### config.mk
export PLATFORM = asap7
export DESIGN_NAME = radix4_booth_wallace_24
export DESIGN_NICKNAME = d
export VERILOG_FILES = /design/src/rtl/radix4_booth_wallace_24.sv
export SDC_FILE = /design/constraint.sdc
export NUM_CORES = 1
export LEC_CHECK = 0
export ABC_AREA = 1
export BUFFER_PORTS_ARGS = -buffer_cell BUFx2_ASAP7_75t_R
export CORE_ASPECT_RATIO = 2
export CORE_UTILIZATION = 30
export CORNER = BC
export DETAILED_ROUTE_END_ITERATION = 12
export SYNTH_ARGS = -nofsm -noshare
export SYNTH_HDL_FRONTEND = slang
export SYNTH_SLANG_ARGS = --single-unit
### constraint.sdc
# times in ps, capacitances in fF
create_clock -name clk -period 815 [get_ports clk]
set_input_delay 81.5 -clock clk [delete_from_list [all_inputs] [get_ports clk]]
set_output_delay 81.5 -clock clk [all_outputs]
set_load 3 [all_outputs]
### src/rtl/radix4_booth_wallace_24.sv
// +--------------------------------------------------------------------------+
// | radix4_booth_wallace_24: 24x24 signed/unsigned radix-4 Booth multiplier   |
// | Wallace-tree CSA reduction, final CPA, one output register. Rev 1.0       |
// +--------------------------------------------------------------------------+
`default_nettype none

module radix4_booth_wallace_24 (
   input  logic        clk,
   input  logic        rst_n,
   input  logic        signedFlag,
   input  logic [23:0] multiplicand,
   input  logic [23:0] multiplier,
   output logic [47:0] out
);

   localparam int c_NUM_PP = 13;

   logic [25:0] x_ext;
   logic [26:0] y_pad;
   logic [47:0] rows0 [14];
   logic [47:0] rows1 [10];
   logic [47:0] rows2 [7];
   logic [47:0] rows3 [5];
   logic [47:0] rows4 [4];
   logic [47:0] rows5 [3];
   logic [47:0] rows6 [2];
   logic [47:0] product_d;
   logic [47:0] product_q;

   function automatic logic [47:0] csa_s(input logic [47:0] a, input logic [47:0] b,
                                         input logic [47:0] c);
      return a ^ b ^ c;
   endfunction

   function automatic logic [47:0] csa_c(input logic [47:0] a, input logic [47:0] b,
                                         input logic [47:0] c);
      return ((a & b) | (a & c) | (b & c)) << 1;
   endfunction

   // Booth recoding: 13 sign-extended partial products plus one row holding
   // the +1 negation corrections (they sit on disjoint even bit positions).
   always_comb begin
      logic [2:0]  trip;
      logic        one;
      logic        two;
      logic        neg;
      logic [26:0] mag;
      logic [26:0] sel;
      logic [47:0] corr;
      x_ext = signedFlag ? {{2{multiplicand[23]}}, multiplicand} : {2'b00, multiplicand};
      y_pad = {(signedFlag ? {2{multiplier[23]}} : 2'b00), multiplier, 1'b0};
      corr  = '0;
      trip  = '0;
      one   = 1'b0;
      two   = 1'b0;
      neg   = 1'b0;
      mag   = '0;
      sel   = '0;
      for (int i = 0; i < c_NUM_PP; i++) begin
         trip = y_pad[2*i +: 3];
         one  = trip[1] ^ trip[0];
         two  = (trip == 3'b100) || (trip == 3'b011);
         neg  = trip[2] & ~(trip[1] & trip[0]);
         if (one)
            mag = {x_ext[25], x_ext};
         else if (two)
            mag = {x_ext, 1'b0};
         else
            mag = '0;
         sel = neg ? ~mag : mag;
         rows0[i] = {{21{sel[26]}}, sel} << (2*i);
         corr[2*i] = neg;
      end
      rows0[13] = corr;
   end

   // Wallace layers: 14 -> 10 -> 7 -> 5 -> 4 -> 3 -> 2 rows.
   always_comb begin
      for (int k = 0; k < 4; k++) begin
         rows1[2*k]   = csa_s(rows0[3*k], rows0[3*k+1], rows0[3*k+2]);
         rows1[2*k+1] = csa_c(rows0[3*k], rows0[3*k+1], rows0[3*k+2]);
      end
      rows1[8] = rows0[12];
      rows1[9] = rows0[13];

      for (int k = 0; k < 3; k++) begin
         rows2[2*k]   = csa_s(rows1[3*k], rows1[3*k+1], rows1[3*k+2]);
         rows2[2*k+1] = csa_c(rows1[3*k], rows1[3*k+1], rows1[3*k+2]);
      end
      rows2[6] = rows1[9];

      for (int k = 0; k < 2; k++) begin
         rows3[2*k]   = csa_s(rows2[3*k], rows2[3*k+1], rows2[3*k+2]);
         rows3[2*k+1] = csa_c(rows2[3*k], rows2[3*k+1], rows2[3*k+2]);
      end
      rows3[4] = rows2[6];

      rows4[0] = csa_s(rows3[0], rows3[1], rows3[2]);
      rows4[1] = csa_c(rows3[0], rows3[1], rows3[2]);
      rows4[2] = rows3[3];
      rows4[3] = rows3[4];

      rows5[0] = csa_s(rows4[0], rows4[1], rows4[2]);
      rows5[1] = csa_c(rows4[0], rows4[1], rows4[2]);
      rows5[2] = rows4[3];

      rows6[0] = csa_s(rows5[0], rows5[1], rows5[2]);
      rows6[1] = csa_c(rows5[0], rows5[1], rows5[2]);

      product_d = rows6[0] + rows6[1];
   end

   always_ff @(posedge clk or negedge rst_n) begin
      if (!rst_n)
         product_q <= '0;
      else
         product_q <= product_d;
   end

   assign out = product_q;

endmodule

`default_nettype wire

Word level (Yosys, flattened, before mapping)
Cells that the tools add are included.
Widths: inputs -> output; s select.
Operators by class
  add/sub/neg operators: 1
  equal/unequal tests: 25
  mux-type cells: 41
  bitwise gates (word level): 145
  reduce and logical (&&, ||, !) cells: 12
Operators by type and width (number)
  $and 47x47->47: 34
  $or 47x47->47: 24
  $xor 48x48->48: 23
  $mux 27: 33
  $not 27->27: 11
  $mux 26: 4
  $and 47x25->47: 2
  $mux 24: 3
  $add 48x48->48: 1
  $xor 48x25->48: 1
  $eq 3x2->1 const B: 12
  $eq 3x3->1 const B: 12
  $not 26->26: 1
  $and 1x1->1: 24
  $not 24->24: 1
  $logic_or 1x1->1: 12
  $not 1->1: 12
  $xor 1x1->1: 12
  $eq 2x2->1 const B: 1
  $mux 2: 1
Storage, ports and cells
  flip-flop bits (word level): 48
  bits of input ports: 51
  output and inout port bits: 48
  logic and storage cells: 225

Longest topological paths before layout
Gate-level depths: netlist of the first run.
  depth in word-level cells: 25
  gate-level depth with buffers: 31

Worst setup path before layout of the first run
No wires, ideal clock.
  kind: input -> register
  start: input port multiplicand[23]
  end: register product_q[43] (netlist: out[43])
  arrival: 700.6 ps
  data required time: 800.3 ps
  setup slack: 99.7 ps
  stages on the path: 22
  path through: BUFx2 -> AND2x2 -> BUFx2 -> OAI21x1 -> XOR2x2 -> INVx1 -> FAx1 -> NOR2x1 -> INVx1 -> NAND2x1 -> XOR2x2 -> FAx1 -> FAx1 -> INVx1 -> FAx1 -> INVx1 -> AND2x2 -> AND2x2 -> AND3x1 -> AO221x1 -> AOI21x1 -> XOR2x2
On the way
  cells in the longest elaborated chain, start to end: 24
Ends and longest elaborated chain
  start: declaration: RTL line 11  | input logic [23:0] multiplicand,
  $mux 26 (*): RTL line 50  | x_ext = signedFlag ? {{2{multiplicand[23]}}, multiplicand} : {2'b00, multiplicand};
  $mux 27: RTL line 66  | else if (two)
  $mux 27: RTL line 64  | if (one)
  $not 27->27: RTL line 70  | sel = neg ? ~mag : mag;
  $mux 27: RTL line 70
  $and 47x47->47: RTL line 37  | return ((a & b) | (a & c) | (b & c)) << 1;
  $or 47x47->47 (2 in series): RTL line 37
  $and 47x47->47: RTL line 37
  (+5 left out)
  $and 47x47->47: RTL line 37
  $or 47x47->47 (2 in series): RTL line 37
  $and 47x47->47: RTL line 37
  $or 47x47->47 (2 in series): RTL line 37
  $and 47x47->47: RTL line 37
  $or 47x47->47 (2 in series): RTL line 37
  $add 48x48->48 (*): RTL line 110  | product_d = rows6[0] + rows6[1];
  net product_d[43]: RTL line 27  | logic [47:0] product_d;
  end signal: assignment: RTL line 117  | product_q <= product_d;
  end: declaration: RTL line 28  | logic [47:0] product_q;
The timed path passes the listed nets; every way through them passes the cells marked *.

Final worst setup path of the first run
  start: input port multiplier[9]
  end: register product_q[38] (netlist: out[38])
On the way
  cells in the longest elaborated chain, start to end: 24
Ends and longest elaborated chain
  start: declaration: RTL line 12  | input logic [23:0] multiplier,
  $eq 3x3->1 or $eq 3x2->1 (tied branches): RTL line 62  | two = (trip == 3'b100) || (trip == 3'b011);
  $logic_or 1x1->1: RTL line 62
  $mux 27: RTL line 66
  $mux 27: RTL line 64
  $not 27->27: RTL line 70
  $mux 27: RTL line 70
  $xor 48x48->48 or $and 47x47->47 (tied branches): RTL line 32, 37
  $xor 48x48->48 or $or 47x47->47 (tied branches): RTL line 32, 37
  (+6 left out)
  $and 47x47->47: RTL line 37
  $or 47x47->47 (2 in series): RTL line 37
  $and 47x47->47: RTL line 37
  $or 47x47->47 (2 in series): RTL line 37
  $and 47x47->47: RTL line 37
  $or 47x47->47 (2 in series): RTL line 37
  $add 48x48->48 (*): RTL line 110
  net product_d[38]: RTL line 27
Marks and branches as above.

==> impl_results.md, run 1 <==
- Routed M4 length: 677 microns
- Share of cells above drive strength 1: 0.338
- Number of top-level pins: 99
- Run status: completed
- Post-detailed-placement half-perimeter wirelength: roughly 5300 microns
- Max H-tree Level: 2
- Starting utilization of the core area: 0.302
- Synth top area cells: XOR2x2 (25%), FAx1 (22%), AO22x1 (11%)
- Proportion of register bits with asynchronous set or reset after synthesis: 1.00
- Largest stage delay on the critical path: about 63 ps
- Maxcap violations: 0
- Leading cell type in the layout, fill and taps excluded: INVx1
- Clock-pin slew reported for the worst setup and hold paths after clock tree synthesis: approximately 13 ps
- Top flip-flop cell by instance count after synthesis: DFFASRHQNx1
- Worst-path fanout max: 14
- Last weighted congestion value of the routability-driven placer: about 0.61
- Number of cell rows: ~160
- Final Slew Violations: 0
- NumNets Final: 2709
- Top-area cell type share of the netlist area: 0.247
- Flip-flop count of the largest register after layout: 48
- Critical setup path kind: in2reg
- DR WL/cell: 2.37 microns
- Starting DRT DRC Count: ~500
- Commonest cells after routing, fill and taps aside: INVx1 (441), XOR2x2 (427), FAx1 (298)
- Gate count of the mapped netlist: 2285
- Total inserted antenna cells: 0
- Final Hold Vio Count: 0
- Setup violations, final: 0
- Transition time at the pin with the least slew margin: approximately 180 ps
- Post-detailed-route count of antenna-violating nets: 0
- Vias: 19100
- Post-synthesis cell type count: 39
- Vias in the first global route: ~18000
- M3 wire length: around 3200 microns
- Wirelength, routed: 6340 microns
- Number of warnings reported in the yosys synthesis log: 1
- Chip height: between 40 and 50 microns
- Maximum number of pins on one net before global-route repair: 49
- Die outline width: approximately 24 microns
- Die area: approximately 1100 sq um
- Worst relative slew slack: 0.452
- Sequential-to-total area share from yosys stat: 0.0655
- CTS hold repair buffers: 0
- Final routed DRC violation total: 0
- Post-route clock period utilization: 0.892
- Setup fix buffers added after clock tree synthesis: 0
- Clock tree from TritonCTS: built
- Count of input and output buffers: 98
- Number of flip-flops and latches in the synthesized netlist: 48
- Max frequency: 1380 MHz
- Cell area after synthesis: between 200 and 300 sq um
- RSZ-0062 raised after global routing: no
- Final-layout setup total negative slack: 0 ps
- Min Tclk post-route: around 730 ps
- Router iterations before antenna repair: 6
- Syn Area/Cell: 0.122 sq um
- Crit path from: multiplier[9]
- Clock buffer depth: 2
- Mean number of vias per cell: about 7.1
- Wire length of the first global-routing pass: 9960 microns
- Area growth syn-to-layout: 5.62%
- Synth area leader: XOR2x2
- Global-route usage over all layers: 0.0734
- Hold Crit Class: in2async
- Sort of element at the end of the critical path: flip-flop
- Clock Root Buffer: BUFx16f
- Kind of start point of the critical path: primary input
- Cell with the largest stage delay on the worst path: FAx1
- Most frequent cell on the critical path: FAx1
- Count of clock tree sinks: 48
- Remaining global-route overflow: 0
- Worst endpoint data arrival time: approximately 750 ps
- Required time of the critical path: between 800 and 900 ps
- Resized Gates After CTS: 0
- Number of clock buffers inserted by TritonCTS: 5
- Core Footprint: between 900 and 1000 sq um
- Wire length on M2: 2430 microns
## layout make-up
class / count / area (sq um)
tie: 48 / 2.10
inverter: 446 / 19.6
clock buffer: 6 / 1.78
fill: 4328 / 627
multi-input combinational: 1656 / 230
timing repair buffer: 155 / 12.3
clock inverter: 2 / 0.175
sequential: 48 / 18.2
tap: 318 / 9.27
## final timing paths
check | endpoint | cells past startpoint | slack (ps)
max | out[38] | 25 | 88
min in group clk | out[0] | 2 | 68
min | out[47] | 2 | 58
max in group asynchronous | out[1] | 2 | 700
## synthesized netlist by cell type (7+ instances only)
cell type and instances:
AO22x1 240, XNOR2x2 33, OAI21x1 35, AND2x2 143, NOR2x1 84, AOI211x1 7
AND3x1 47, XOR2x2 427, FAx1 298, DFFASRHQNx1 48, OA21x2 16, AO32x1 26
BUFx2 129, NAND2x1 98, AOI21x1 31, AO21x1 127, INVx1 441
## cell families after synthesis
| family | after synthesis | synth area share |
|---|---|---|
| simple gates | 401 | 0.132 |
| buf+inv | 580 | 0.107 |
| flops | 48 | 0.0655 |
| fa+ha+maj | 299 | 0.220 |
| compound gates | 492 | 0.208 |
| xor+xnor | 464 | 0.268 |
| other cells | 1 | 0.000158 |
## per-stage QoR
step	cell area [sq um]	setup WS, ps	util	std cells	hold slack, ps
final	293	88.2	0.319	2679	57.7
after global routing	293	63.7	0.319	2679	60.6
after CTS	293	94.8	0.319	2679	59.5
after detailed placement	291	52.3	0.317	2671	106
after global placement	291	55.2	0.317	2671	105
after floorplan	280	99.7	-	2332	64.6
## critical path: cells and delay by family
| kind | cells | cell delay (ps) |
|---|---|---|
| adders and majority gates | 5 | 257 |
| xor gates and xnor gates | 4 | 107 |
| buffers and inverters | 5 | 88 |
| and+or+nand+nor | 5 | 84 |
| AOI/OAI and AO/OA | 6 | 123 |
## layer usage
layer / vias to the layer above / track usage / part of all wire
M6: 0 / 0 / 0
M7: - / 0 / 0
M1: 6663 / - / -
M3: 1185 / 0.150 / 0.50
M5: 0 / 0.00645 / 0.0073
M2: 11200 / 0.180 / 0.38
M4: 38 / 0.0193 / 0.11
Power of run 1 is not shown: default switching activity piles up to over one toggle a cycle in this logic, so the estimate is an artifact.
==> run 2, diff against run 1 <==
- RECOVER_POWER: unset -> 100
==> run 2 against run 1 <==
Effect of this change:
- sequential share of layout area about the same
- core utilization about the same
- wire length increased by 0.14%
- global-route usage unchanged
- largest cell class unchanged
==> impl_results.md, run 2 (same netlist as run 1, synthesis figures left out) <==
- Run status: completed
- Required time of the critical path: 837 ps (about the same)
- Sort of element at the end of the critical path: flip-flop
- Count of clock tree sinks: 48 (unchanged)
- Clock buffer depth: 2 (unchanged)
- Max frequency: 1370 MHz (about the same)
- Hold Crit Class: in2reg
- Leading cell type in the layout, fill and taps excluded: INVx1
- Post-route clock period utilization: 0.893 (about the same)
- Sequential cell area: 18.2 sq um (unchanged)
- Worst relative slew slack: 0.325 (-0.127)
- Placed Instance Area: 291 sq um (unchanged)
- Worst hold slack: 67.3 ps (+9.59 ps)
- Number of cell rows: 159 (unchanged)
- Starting utilization of the core area: 0.302 (unchanged)
- NumNets Final: 2709 (unchanged)
- Flip-flop count of the largest register after layout: 48 (unchanged)
- Vias: 19000 (-0.037%)
- Wirelength, routed: 6350 microns (+0.14%)
- Transition time at the pin with the least slew margin: 216 ps (+40.7 ps)
- Critical setup path kind: in2reg
- Vias in the first global route: 17800 (unchanged)
- Last weighted congestion value of the routability-driven placer: 0.605 (unchanged)
- Non-Filler Cell Area, Final: 293 sq um (about the same)
- Share of cells above drive strength 1: 0.338 (unchanged)
- Maximum number of pins on one net before global-route repair: 49 (unchanged)
- Die area: 1060 sq um (unchanged)
- Worst setup path end: out[38]
- Worst-path fanout max: 14 (unchanged)
- Max H-tree Level: 2 (unchanged)
- CTS hold repair buffers: 0 (unchanged)
- Clock Root Buffer: BUFx16f
- Mean number of vias per cell: 7.11 (about the same)
- Maxcap violations: 0 (unchanged)
- Final-layout setup total negative slack: 0 ps (unchanged)
- Die outline width: 23.5 microns (unchanged)
- Total inserted antenna cells: 0 (unchanged)
- Remaining global-route overflow: 0 (unchanged)
- Chip height: 45.0 microns (unchanged)
- Kind of start point of the critical path: primary input
- Resized Gates After CTS: 0 (unchanged)
- Area growth syn-to-layout: 5.58% (about the same)
- Router iterations before antenna repair: 7 (+1)
- Setup fix buffers added after clock tree synthesis: 0 (unchanged)
- Count of input and output buffers: 98 (unchanged)
- Commonest cells after routing, fill and taps aside: INVx1 (441), XOR2x2 (427), FAx1 (298)
- Clock-pin slew reported for the worst setup and hold paths after clock tree synthesis: 13 ps (about the same)
- Area of the multi-input gates: 230 sq um (about the same)
- Number of clock buffers inserted by TritonCTS: 5 (unchanged)
- Crit path from: multiplier[9]
- Min Tclk post-route: 727 ps (+0.634 ps)
- Wire length of the first global-routing pass: 9960 microns (unchanged)
- Final Hold Vio Count: 0 (unchanged)
- DR WL/cell: 2.37 microns (+0.14%)
- Setup violations, final: 0 (unchanged)
- Worst endpoint data arrival time: 749 ps (about the same)
- Post-detailed-route count of antenna-violating nets: 0 (unchanged)
- RSZ-0062 raised after global routing: no
- Final Slew Violations: 0 (unchanged)
- Starting DRT DRC Count: 517 (+4.2%)
- # fillers: 4329 (+0.023%)
- Core Footprint: 920 sq um (unchanged)
- Post-detailed-placement half-perimeter wirelength: 5250 microns (unchanged)
- Global-route usage over all layers: 0.0734 (unchanged)
- Clock tree from TritonCTS: built
- Number of top-level pins: 99 (unchanged)
- Final routed DRC violation total: 0 (unchanged)
==> run 2: worst max-delay path, cell delays in order <==
cell and delay, ps:
BUFx2 14, NOR2x1 14, AND2x2 19, AO21x1 38
BUFx3 31, AO22x1 23, XOR2x2 27, FAx1 52
FAx1 63, FAx1 59, INVx1 20, FAx1 32
INVx1 15, FAx1 51, XOR2x2 37, XOR2x2 27
AND2x2 18, AND2x2 16, AND3x1 18, INVx1 9
OA21x2 19, OAI21x1 11, AOI21x1 18, OAI21x1 15
XOR2x1 16
==> run 2: routing by layer <==
layer / track usage / wire length [microns] / vias up
M1: - / - / 6662
M2: 0.180 / 2460 / 11300
M3: 0.150 / 3190 / 1100
M4: 0.0193 / 652 / 36
M5: 0.00645 / 45 / 0
M6: 0 / 0 / 0
M7: 0 / 0 / -
==> run 2: worst min-delay path by stage <==
stage / startpoint / endpoint / slack [ps] / cells after the start
global route: multiplier[0] / out[0] / 65 / 2
global placement: rst_n / out[39] / 105 / 2
floorplan: rst_n / out[0] / 65 / 0
finish: multiplier[0] / out[0] / 67 / 2
CTS: multiplier[0] / out[0] / 59 / 2
detailed placement: rst_n / out[43] / 106 / 2
==> run 2: cell type report <==
class | count | share of cell area
clock inverter | 2 | 0.000597
clock buffer | 6 | 0.00607
sequential | 48 | 0.0621
inverter | 446 | 0.0669
timing repair buffer | 155 | 0.0418
multi-input combinational | 1656 | 0.784
tap | 318 | 0.0316
tie | 48 | 0.00716
==> run 2: through the flow <==
step	util	cells	worst slack, ps
2_1_floorplan	-	2332	99.7
3_3_place_gp	0.317	2671	55.2
3_5_place_dp	0.317	2671	52.3
4_1_cts	0.319	2679	94.8
5_1_grt	0.319	2679	53.5
6_report	0.319	2679	87.6
Power of run 2 is left out for the same reason.
==> run 3, diff against run 2 <==
- CTS_BUF_LIST: unset -> BUFx2_ASAP7_75t_R BUFx4_ASAP7_75t_R BUFx8_ASAP7_75t_R
==> run 3 against run 2 <==
Effect of this change:
- clock-buffer cell count unchanged
- flip-flop and latch count stayed put
- final cell count did not move
- worst hold slack lost 4.8 ps
- critical endpoint is now out[37]
- wire length about the same
- first-iteration DRC count is 13% lower
- worst setup slack got worse by 15 ps
- highest routed layer unchanged
- sequential share of layout area about the same
- critical path depth decreased by 3
- cell area decreased by 0.26%
- die area unchanged
==> impl_results.md, run 3 (same netlist as run 1, synthesis figures left out) <==
- Clock buffer depth: 2 (unchanged)
- Setup fix buffers added after clock tree synthesis: 0 (unchanged)
- Router iterations before antenna repair: 6 (-1)
- M3 track demand over resource: 0.150 (about the same)
- Clock-pin slew reported for the worst setup and hold paths after clock tree synthesis: 17 ps (+4 ps)
- Die area: 1060 sq um (unchanged)
- Total inserted antenna cells: 0 (unchanged)
- Mean number of vias per cell: 7.14 (+0.39%)
- Cell with the largest stage delay on the worst path: FAx1
- Required time of the critical path: 843 ps (+6 ps)
- CTS hold repair buffers: 0 (unchanged)
- Worst endpoint data arrival time: 770 ps (+21 ps)
- Resized Gates After CTS: 0 (unchanged)
- Share of cells above drive strength 1: 0.338 (-0.000424)
- Vias: 19100 (+0.39%)
- Worst relative slew slack: 0.319 (-0.00624)
- Last weighted congestion value of the routability-driven placer: 0.605 (unchanged)
- Maximum number of pins on one net before global-route repair: 49 (unchanged)
- Wirelength, routed: 6360 microns (about the same)
- Die outline width: 23.5 microns (unchanged)
- Largest stage delay on the critical path: 66 ps (+3 ps)
- Area of the multi-input gates: 230 sq um (unchanged)
- Buf+Inv Stages, Crit Path: 3 (-2)
- # fillers: 4336 (+0.16%)
- Sort of element at the end of the critical path: flip-flop
- Max frequency: 1350 MHz (-2.0%)
- Vias in the first global route: 17800 (-0.017%)
- Wire length of the first global-routing pass: 9960 microns (about the same)
- Starting DRT DRC Count: 449 (-13%)
- Maxcap violations: 0 (unchanged)
- Final-layout setup total negative slack: 0 ps (unchanged)
- Area growth syn-to-layout: 5.30%
- Crit path from: multiplier[1]
- Commonest cells after routing, fill and taps aside: INVx1 (442), XOR2x2 (427), FAx1 (298)
- RSZ-0062 raised after global routing: no
- Origin of the worst min-delay path: multiplier[0]
- Worst hold slack: 62.5 ps (-4.84 ps)
- Flip-flop count of the largest register after layout: 48 (unchanged)
- Global-route usage over all layers: 0.0733 (-0.0000896)
- Clock tree from TritonCTS: built
- Sequential cell area: 18.2 sq um (unchanged)
- Final Slew Violations: 0 (unchanged)
- Remaining global-route overflow: 0 (unchanged)
- Number of clock buffers inserted by TritonCTS: 5 (unchanged)
- Cells along the critical path: BUFx2 -> NAND2x2 -> AND2x2 -> INVx1 -> BUFx2 -> XOR2x2 -> FAx1 -> FAx1 -> FAx1 -> XNOR2x2 -> XNOR2x2 -> FAx1 -> XOR2x2 -> AND3x1 -> AND3x1 -> NAND2x1 -> OAI21x1 -> AOI21x1 -> OAI21x1 -> AOI21x1 -> OAI21x1 -> XOR2x2
- Critical setup path kind: in2reg
- Most frequent cell on the critical path: FAx1
- Fraction of M4 tracks used by global routing: 0.0194 (+0.000109)
- Global-route layer with the greatest usage: M2
- Leading cell type in the layout, fill and taps excluded: INVx1
- Core Footprint: 920 sq um (unchanged)
- Worst-path fanout max: 16 (+2)
- Count of clock tree sinks: 48 (unchanged)
- Kind of start point of the critical path: primary input
- Non-Filler Cell Area, Final: 292 sq um (-0.26%)
- Max H-tree Level: 2 (unchanged)
- Chip height: 45.0 microns (unchanged)
- Post-route clock period utilization: 0.911 (+0.0181)
- Count of input and output buffers: 98 (unchanged)
- Min Tclk post-route: 742 ps (+14.8 ps)
- Run status: completed
- Hold Crit Class: in2reg
- Largest delay contributor family on the critical path: adder cells
- DR WL/cell: 2.37 microns (about the same)
- Number of cell rows: 159 (unchanged)
- NumNets Final: 2709 (unchanged)
- Clock Root Buffer: BUFx8
- Placed Instance Area: 291 sq um (unchanged)
- Post-detailed-placement half-perimeter wirelength: 5250 microns (unchanged)
- Starting utilization of the core area: 0.302 (unchanged)
- Number of top-level pins: 99 (unchanged)
- Post-detailed-route count of antenna-violating nets: 0 (unchanged)
- Final routed DRC violation total: 0 (unchanged)
- Transition time at the pin with the least slew margin: 218 ps (+2.00 ps)
- Global Route M2 Usage: 0.179 (-0.000202)
- Setup violations, final: 0 (unchanged)
- Final Hold Vio Count: 0 (unchanged)
==> run 3: changes by cell type in the layout (fill, tap and decap cells not counted) <==
cell     before  now
INVx1       441  442
BUFx16f       5    0
BUFx8         1    6
INVx3         2    1
==> run 3: layout make-up <==
type,instances,area share
Multi-Input combinational cell,1656,0.786
Inverter,446,0.0670
Sequential cell,48,0.0622
Timing Repair Buffer,155,0.0419
Tap cell,318,0.0317
Tie cell,48,0.00718
Clock buffer,6,0.00359
Clock inverter,2,0.000598
==> run 3: path summary, 6_finish.rpt <==
check	end	slack, ps	depth (start not counted)
min in group asynchronous	out[47]	66	2
max in group asynchronous	out[1]	685	2
worst max-delay path	out[37]	73	22
worst min-delay path	out[0]	62	2
==> run 3: per-layer routing <==
layer  up-vias  routed length, microns
M7           -                       0
M2       11300                    2440
M5           0                      46
M4          36                     658
M6           0                       0
M1        6662                       -
M3        1111                    3210
==> run 3: metrics by stage <==
stage | worst slack [ps] | utilization | instances
2_1_floorplan | 99.7 | - | 2332
3_3_place_gp | 55.2 | 0.317 | 2671
3_5_place_dp | 52.3 | 0.317 | 2671
4_1_cts | 100 | 0.318 | 2679
5_1_grt | 37.2 | 0.318 | 2679
6_report | 72.8 | 0.318 | 2679
Power of run 3 is left out for the same reason.
